==> config.mk <==
export PLATFORM = ihp-sg13g2
export DESIGN_NAME = serial_logic_unit
export DESIGN_NICKNAME = d
export VERILOG_FILES = /design/src/rtl/serial_logic_unit_pkg.sv /design/src/rtl/serial_logic_unit_logic_slice.sv /design/src/rtl/serial_logic_unit.sv
export SDC_FILE = /design/constraint.sdc
export NUM_CORES = 1
export LEC_CHECK = 0
export BUFFER_PORTS_ARGS = -buffer_cell sg13g2_buf_4
export CAP_MARGIN = 15
export CORE_MARGIN = 20
export CORE_UTILIZATION = 52
export CTS_BUF_LIST = sg13g2_buf_4
export CTS_CLUSTER_DIAMETER = 60
export CTS_CLUSTER_SIZE = 4
export DETAILED_ROUTE_END_ITERATION = 8
export GPL_TIMING_DRIVEN = 0
export HOLD_SLACK_MARGIN = 0.1
export PLACE_DENSITY_LB_ADDON = 0.2
export SLEW_MARGIN = 20
export SYNTH_ARGS = -nofsm -noshare
export SYNTH_HDL_FRONTEND = slang
export SYNTH_HIERARCHICAL = 1
export SYNTH_SLANG_ARGS = --single-unit
==> constraint.sdc <==
create_clock -name clk -period 1.25 [get_ports clk]
set_input_delay 0.125 -clock clk [delete_from_list [all_inputs] [get_ports clk]]
set_output_delay 0.125 -clock clk [all_outputs]
set_load 0.005 [all_outputs]
==> src/rtl/serial_logic_unit_pkg.sv <==
// ============================================================================
//  Module : serial_logic_unit_pkg
//  Brief  : Shared op and state encodings for the slice-serial logic unit.
//  Rev    : 1.0  initial release
// ============================================================================
`default_nettype none

package serial_logic_unit_pkg;

    localparam logic [1:0] LOGIC_AND = 2'b00;
    localparam logic [1:0] LOGIC_OR  = 2'b01;
    localparam logic [1:0] LOGIC_XOR = 2'b10;
    localparam logic [1:0] LOGIC_NOR = 2'b11;

    typedef enum logic [1:0] {
        S_IDLE = 2'd0,
        S_RUN  = 2'd1,
        S_DONE = 2'd2
    } state_t;

endpackage

`default_nettype wire

==> src/rtl/serial_logic_unit_logic_slice.sv <==
// ============================================================================
//  Module : logic_slice
//  Brief  : SLICE-bit combinational AND/OR/XOR/NOR selected by op.
//  Rev    : 1.0  initial release
// ============================================================================
`default_nettype none

module logic_slice
    import serial_logic_unit_pkg::*;
#(
    parameter int SLICE = 4
) (
    input  logic [1:0]       op,
    input  logic [SLICE-1:0] a,
    input  logic [SLICE-1:0] b,
    output logic [SLICE-1:0] y
);

    always_comb begin
        y = '0;
        case (op)
            LOGIC_AND: y = a & b;
            LOGIC_OR:  y = a | b;
            LOGIC_XOR: y = a ^ b;
            LOGIC_NOR: y = ~(a | b);
            default:   y = '0;
        endcase
    end

endmodule

`default_nettype wire

==> src/rtl/serial_logic_unit.sv <==
// ============================================================================
//  Module : serial_logic_unit
//  Brief  : Multi-cycle bitwise logic unit, one SLICE-bit slice per clock,
//           LSB slice first; result/zero held until the next accepted start.
//  Rev    : 1.0  initial release
// ============================================================================
`default_nettype none

module serial_logic_unit
    import serial_logic_unit_pkg::*;
#(
    parameter int WIDTH = 32,
    parameter int SLICE = 4
) (
    input  logic             clk,
    input  logic             reset,
    input  logic             start,
    input  logic [1:0]       op,
    input  logic [WIDTH-1:0] a,
    input  logic [WIDTH-1:0] b,
    output logic             busy,
    output logic             done,
    output logic [WIDTH-1:0] result,
    output logic             zero
);

    localparam int               c_nslice = WIDTH / SLICE;
    localparam int               c_cnt_w  = (c_nslice > 1) ? $clog2(c_nslice) : 1;
    localparam logic [c_cnt_w-1:0] c_last = c_cnt_w'(c_nslice - 1);

    state_t             r_state;
    state_t             w_state_nxt;
    logic [c_cnt_w-1:0] r_cnt;
    logic [WIDTH-1:0]   r_a_sh;
    logic [WIDTH-1:0]   r_b_sh;
    logic [1:0]         r_op;
    logic [WIDTH-1:0]   r_result;
    logic               r_zero;
    logic [SLICE-1:0]   w_slice;
    logic [WIDTH-1:0]   w_result_upd;
    logic               w_accept;
    logic               w_last;

    assign w_accept = start && (r_state != S_RUN);
    assign w_last   = (r_cnt == c_last);

    logic_slice #(
        .SLICE (SLICE)
    ) u_logic_slice (
        .op (r_op),
        .a  (r_a_sh[SLICE-1:0]),
        .b  (r_b_sh[SLICE-1:0]),
        .y  (w_slice)
    );

    // Drop the freshly computed slice into the position selected by the counter.
    always_comb begin
        w_result_upd = r_result;
        for (int i = 0; i < c_nslice; i++) begin
            if (r_cnt == c_cnt_w'(i)) begin
                w_result_upd[i*SLICE +: SLICE] = w_slice;
            end
        end
    end

    always_comb begin
        w_state_nxt = r_state;
        case (r_state)
            S_IDLE:  if (start) w_state_nxt = S_RUN;
            S_RUN:   if (w_last) w_state_nxt = S_DONE;
            S_DONE:  w_state_nxt = start ? S_RUN : S_IDLE;
            default: w_state_nxt = S_IDLE;
        endcase
    end

    always_ff @(posedge clk) begin
        if (reset) begin
            r_state  <= S_IDLE;
            r_cnt    <= '0;
            r_a_sh   <= '0;
            r_b_sh   <= '0;
            r_op     <= LOGIC_AND;
            r_result <= '0;
            r_zero   <= 1'b0;
        end else begin
            r_state <= w_state_nxt;
            if (w_accept) begin
                r_a_sh   <= a;
                r_b_sh   <= b;
                r_op     <= op;
                r_cnt    <= '0;
                r_result <= '0;
                r_zero   <= 1'b0;
            end else if (r_state == S_RUN) begin
                r_a_sh   <= r_a_sh >> SLICE;
                r_b_sh   <= r_b_sh >> SLICE;
                r_cnt    <= w_last ? '0 : r_cnt + 1'b1;
                r_result <= w_result_upd;
                // Unwritten upper slices are still zero, so the partial compare covers them.
                if (w_last) begin
                    r_zero <= (r_result == '0) && (w_slice == '0);
                end
            end
        end
    end

    assign busy   = (r_state == S_RUN);
    assign done   = (r_state == S_DONE);
    assign result = r_result;
    assign zero   = r_zero;

endmodule

`default_nettype wire

==> results of run 1 <==
## worst max-delay path by stage
stage | endpoint | slack (ps) | depth (start not counted)
after floorplan | zero | 20 | 8
after global placement | zero | -120 | 8
after detailed placement | r_b_sh[17] | -400 | 10
after CTS | zero | 6 | 9
after global routing | zero | -80 | 7
final | zero | -9 | 9
## sequential cells by signal, indices dropped and copies added (netlist names)
signal	flops
zero	1
r_cnt	3
r_b_sh	32
r_a_sh	32
r_op	2
result	32
r_state	2
## worst max-delay path, stage by stage (launching register included)
cell	delay, ps
dfrbpq_2	200
buf_4	100
o21ai_1	50
and2_1	110
a22oi_1	60
buf_1	120
nor4_2	150
nand2_1	80
or4_1	200
a21oi_1	80
## layout make-up
class,instances,area (um2)
timing repair buffer,177,2440
clock inverter,15,81.6
buffer,44,437
inverter,5,30.8
multi-input combinational,416,4220
fill,843,4720
sequential,104,5100
clock buffer,17,247
tie,104,755
## what timing repair did
item	4_1_cts	5_1_grt
resized for setup	22	9
hold buffers	35	3
cloned	0	0
endpoints found under the setup margin	69	37
hold endpoints to repair	34	3
setup buffers	1	0
pin swaps	2	0
## cells in the final DEF (no fill, tap or decap), types with 5 or more instances in the layout
cell / instances
and2_1: 11
nor3_1: 55
buf_2: 19
dfrbpq_1: 100
o21ai_1: 13
nor4_1: 6
nor2_1: 131
nor3_2: 5
a21oi_1: 38
buf_8: 5
inv_1: 18
mux2_1: 65
buf_1: 47
buf_4: 129
tiehi: 104
nand2_1: 37
dlygate4sd3_1: 38
nand2b_1: 21
nor2b_1: 10
## cell families (layout without fill, tap and decap cells)
family,after synthesis,after routing,share of synthesized area [%]
compound gates,56,56,5.34
xor+xnor,6,6,0.893
buf+inv,51,258,4.80
flops,104,104,52.2
mux,66,66,12.3
other cells,1,104,0.0744
simple gates,288,288,24.4
## metal layers
metal	share of wire [%]	GRT usage, %	wire [um]
Metal2	58	25.9	12500
Metal3	40	13.3	8500
Metal4	1.8	0	379
Metal5	0.070	0	15
## through the flow
| stage | utilization [%] | TNS (ps) |
|---|---|---|
| finish | 73.8 | -9.42 |
| global route | 73.8 | -158 |
| CTS | 73.4 | 0 |
| detailed placement | 67.9 | -9590 |
| global placement | 66.4 | -117 |
| floorplan | - | 0 |
## power by group
group,switching [W],internal [W],total [W]
sequential,0.0000796,0.00471,0.00479
combinational,0.000429,0.000488,0.000917
clock,0.000765,0.000535,0.00130
==> impl_metrics.json, run 1 <==
{
  "syn2layout_area_growth_pct": 36.6,
  "startpoint": "r_op[0]",
  "postRouteAntennaNets": 0,
  "die_h_um": 177,
  "hold_depth": 4,
  "wl_um": 21400,
  "seq_area_frac_synth_pct": 52.2,
  "crit_type": "reg2reg",
  "gp_congestion": 0.518,
  "drive_gt1_share_pct": 19.3,
  "antenna_found_initial": 0,
  "io_buffers": 101,
  "yosys.cell_count.top_type": "nor2_1",
  "power.density_mw_per_mm2": 526,
  "drv_cap": 0,
  "power_w": 0.00701,
  "fin_crit_sh_pct": 101,
  "crit_path_start_kind": "flop",
  "place_ws_ps": -398,
  "period_minus_slack_ps": 1260,
  "clk_pin_slew_ps": 50,
  "fmax_ghz": 0.794,
  "vdd_drop_max_v": 0.00827,
  "fanout_violations": 1,
  "violations": "max-fanout violations, negative setup slack",
  "worst_skew_pair.late_latency_ps": 300,
  "power.static_leakage_nw": 383,
  "status": "complete, but fails checks",
  "worstPathMaxFanout": 8,
  "core_area_mm2": 0.0180,
  "synth_top_area_cell": "dfrbpq_1",
  "drt_pass1_iterations": 4,
  "ys_ff_latch": 104,
  "start_util_pct": 54.1,
  "grt_overflow": 0,
  "cts_num_sinks": 104,
  "diodes": 0,
  "cts_buffer_depth": 2,
  "cts_buffers": 17,
  "synth_common_cells": "nor2_1 (131), dfrbpq_1 (104), mux2_1 (66)",
  "ios": 104,
  "post-dp-hpwl_um": 16600,
  "synthFlopType": "dfrbpq_1",
  "num_tap_cells": 0,
  "cts_max_level": 4,
  "ys.warnings.count": 4,
  "r2r-start": "r_op[0]",
  "final_net_count": 938,
  "tightest_slew_ps": 344,
  "yosysTopAreaCellShare_pct": 52.2,
  "r2r_setup_slack_ps": -9,
  "skew_ps": 11.0,
  "syn_inst": 572,
  "placedCellCount": 813,
  "slew_headroom_pct": 86.3,
  "fp.dieW_um": 177,
  "rows": 35,
  "yosys-top-cells-area": "dfrbpq_1 (52%), mux2_1 (12%), nor2_1 (9.7%)",
  "r2r_end": "zero",
  "cts-root-buf": "buf_4",
  "finalSetupViolations": 1,
  "cp.arrival_ps": 1430,
  "cts_tree": "done",
  "cp.required_ps": 1430,
  "postPlaceCellArea_mm2": 0.0122,
  "grt_pass1_wl_um": 33400,
  "ys_types": 29,
  "grt_max_degree": 17,
  "rsz0062_at_grt": "true",
  "avgRoutedWirePerCell_um": 24.3,
  "grtUsageTotal_pct": 9.42,
  "num_vias": 4708,
  "timing.hold.worst.start": "b[3]",
  "finalHoldViolCount": 0,
  "fin_cells": 882,
  "avgViaCountPerCell": 5.34,
  "hold_slack_ps": 119,
  "drv_slew": 0,
  "drtIter0Drc": 269,
  "setup_ws_ps": -9.42,
  "min_path_type": "in2reg",
  "drc": 0,
  "ff2ff_path_depth": 9,
  "dieArea_mm2": 0.0313,
  "design_area_mm2": 0.0133,
  "hold-path-endpoint": "r_b_sh[3]",
  "end_kind": "flop",
  "grt_pass1_vias": 4834,
  "syn-cell-area_mm2": 0.00975,
  "synth.avg_cell_area_um2": 17.0
}
(Power assumes the default switching activity.)
==> run 2, diff against run 1 <==
MAX_ROUTING_LAYER = Metal4   (was unset)
==> run 2 against run 1 <==
  * The run still ends with max-fanout violations, negative setup slack unresolved
  * Core utilization up 0.22 points
  * Sequential share of layout area decreased by 0.11 points
  * Global-route usage up 3.7 points
  * Design area is 0.30% higher
  * Via count down 0.17%
  * Die area unchanged
  * Sequential cell count is the same
  * Combinational power rose by 0.5%
  * Critical endpoint unchanged
  * Largest cell class unchanged
  * Highest routed layer is now Metal4
==> impl_metrics.json, run 2 (synthesized netlist as in run 1, its figures left out) <==
{
  "p_sw_w": 0.00127,
  "cts_max_level": 4,
  "design_area_mm2": 0.0134,
  "cpPeakStageDelay_ps": 200,
  "grt_max_degree": 17,
  "finalSetupViolations": 1,
  "hold_slack_ps": 122,
  "p_int_w": 0.00574,
  "power.static_leakage_nw": 382,
  "worst_skew_pair.late_latency_ps": 300,
  "crit_slowest_cell": "dfrbpq_2",
  "rows": 35,
  "cp_top_family": "simple AND/OR/NAND/NOR gates",
  "cts-root-buf": "buf_4",
  "swShare_pct": 18.1,
  "drive_gt1_share_pct": 19.3,
  "avgViaCountPerCell": 5.32,
  "dieArea_mm2": 0.0313,
  "pwr-share-comb_pct": 13.2,
  "setup_tns_ps": -3.01,
  "min_path_type": "in2reg",
  "cts_buffers": 17,
  "cts_tree": "done",
  "placedCellCount": 813,
  "nFillCells": 838,
  "cts_buffer_depth": 2,
  "fp.dieW_um": 177,
  "skew_ps": 8.93,
  "end_kind": "flop",
  "cp.required_ps": 1420,
  "clk_pin_slew_ps": 50,
  "vdd_drop_max_v": 0.00827,
  "finalHoldViolCount": 0,
  "setup_ws_ps": -3.01,
  "start_util_pct": 54.1,
  "mostFrequentLayoutCell": "nor2_1",
  "p_seq_share_pct": 68.4,
  "io_buffers": 101,
  "crit_path_start_kind": "flop",
  "gp_congestion": 0.643,
  "antenna_found_initial": 0,
  "num_tap_cells": 0,
  "status": "complete, but fails checks",
  "postRouteAntennaNets": 0,
  "fin_crit_sh_pct": 100,
  "grtUsageTotal_pct": 13.1,
  "avgRoutedWirePerCell_um": 24.3,
  "clockPowerShare_pct": 18.5,
  "drt_pass1_iterations": 4,
  "die_h_um": 177,
  "wl_metal4_um": 510,
  "final_cell_mix": "nor2_1 (131), buf_4 (129), tiehi (104)",
  "drt-metal2-wl_um": 12400,
  "tightest_slew_ps": 344,
  "fanout_violations": 1,
  "final_net_count": 940,
  "route.metal3.wl_um": 8530,
  "slew_headroom_pct": 86.3,
  "power_w": 0.00701,
  "num_vias": 4700,
  "ios": 104,
  "worstPathMaxFanout": 8,
  "drc": 0,
  "diodes": 0,
  "cts_num_sinks": 104,
  "power.density_mw_per_mm2": 525,
  "grt_pass1_vias": 4865,
  "drv_cap": 0,
  "drtIter0Drc": 329,
  "rsz0062_at_grt": "true",
  "period_minus_slack_ps": 1250,
  "fmax_ghz": 0.798,
  "cp.arrival_ps": 1430,
  "violations": "max-fanout violations, negative setup slack",
  "core_area_mm2": 0.0180,
  "fin_cells": 884,
  "grt_overflow": 0,
  "crit_type": "reg2reg",
  "post-dp-hpwl_um": 16600,
  "crit_buf_inv": 2,
  "syn2layout_area_growth_pct": 37.0,
  "drv_slew": 0,
  "postPlaceCellArea_mm2": 0.0122,
  "grt_pass1_wl_um": 33600,
  "crit_chain": "buf_4, o21ai_1, and2_1, a22oi_1, buf_1, nor4_2, nand2_1, or4_1, a21oi_1",
  "wl_um": 21400
}
==> run 2: per-layer routing <==
metal   global-route usage (%)  part of all wire [%]  up-vias
Metal1                       -                     -     2511
Metal3                    13.3                    40      100
Metal4                       0                   2.4        0
Metal5                       -                     0        -
Metal2                    26.0                    58     2089
==> run 2: final timing paths <==
| kind | from | end | slack, ps | depth (start not counted) |
|---|---|---|---|---|
| worst max-delay path | r_op[0] | zero | -3 | 9 |
| worst min-delay path | b[3] | r_b_sh[3] | 120 | 4 |
| worst max register to register | r_op[0] | zero | -3 | 9 |
| worst min register to register | r_op[1] | r_op[1] | 310 | 2 |
==> run 2: cell type report <==
class	count	area (um2)	area share (%)
flip-flops and latches	104	5100	38.2
multi-input cells	416	4230	31.7
repair buffers	179	2470	18.5
tie cells	104	755	5.65
plain buffers	44	437	3.27
clock buffers	17	247	1.85
clock inverters	15	81.6	0.611
inverters	5	30.8	0.231
==> run 2: repair_timing <==
action,in CTS,in global routing
setup buffers,1,0
pin swaps,2,0
gates resized for setup,22,10
gates cloned,0,0
endpoints found under the hold margin,34,5
endpoints found under the setup margin,69,39
hold buffers,35,5
==> run 2: per-stage QoR <==
stage | setup WS [ps] | util [%]
2_1_floorplan | 16.7 | -
3_3_place_gp | -117 | 66.4
3_5_place_dp | -398 | 67.9
4_1_cts | 5.62 | 73.4
5_1_grt | -90.5 | 74.1
6_report | -3.01 | 74.1
==> run 2: worst reg2reg max path, stage delays in order, from the launching register on <==
cell and delay [ps]:
dfrbpq_2 200, buf_4 100, o21ai_1 50, and2_1 110, a22oi_1 50, buf_1 120, nor4_2 150, nand2_1 80
or4_1 200, a21oi_1 80
==> run 2: power by group through the flow <==
| stage | Sequential [W] | Clock, W | Combinational, W |
|---|---|---|---|
| after floorplan | 0.00483 | 0 | 0.000506 |
| final | 0.00479 | 0.00129 | 0.000922 |
| after CTS | 0.00479 | 0.00134 | 0.000888 |
| after global routing | 0.00480 | 0.00144 | 0.00101 |
| after global placement | 0.00485 | 0 | 0.000732 |
| after detailed placement | 0.00485 | 0 | 0.000798 |
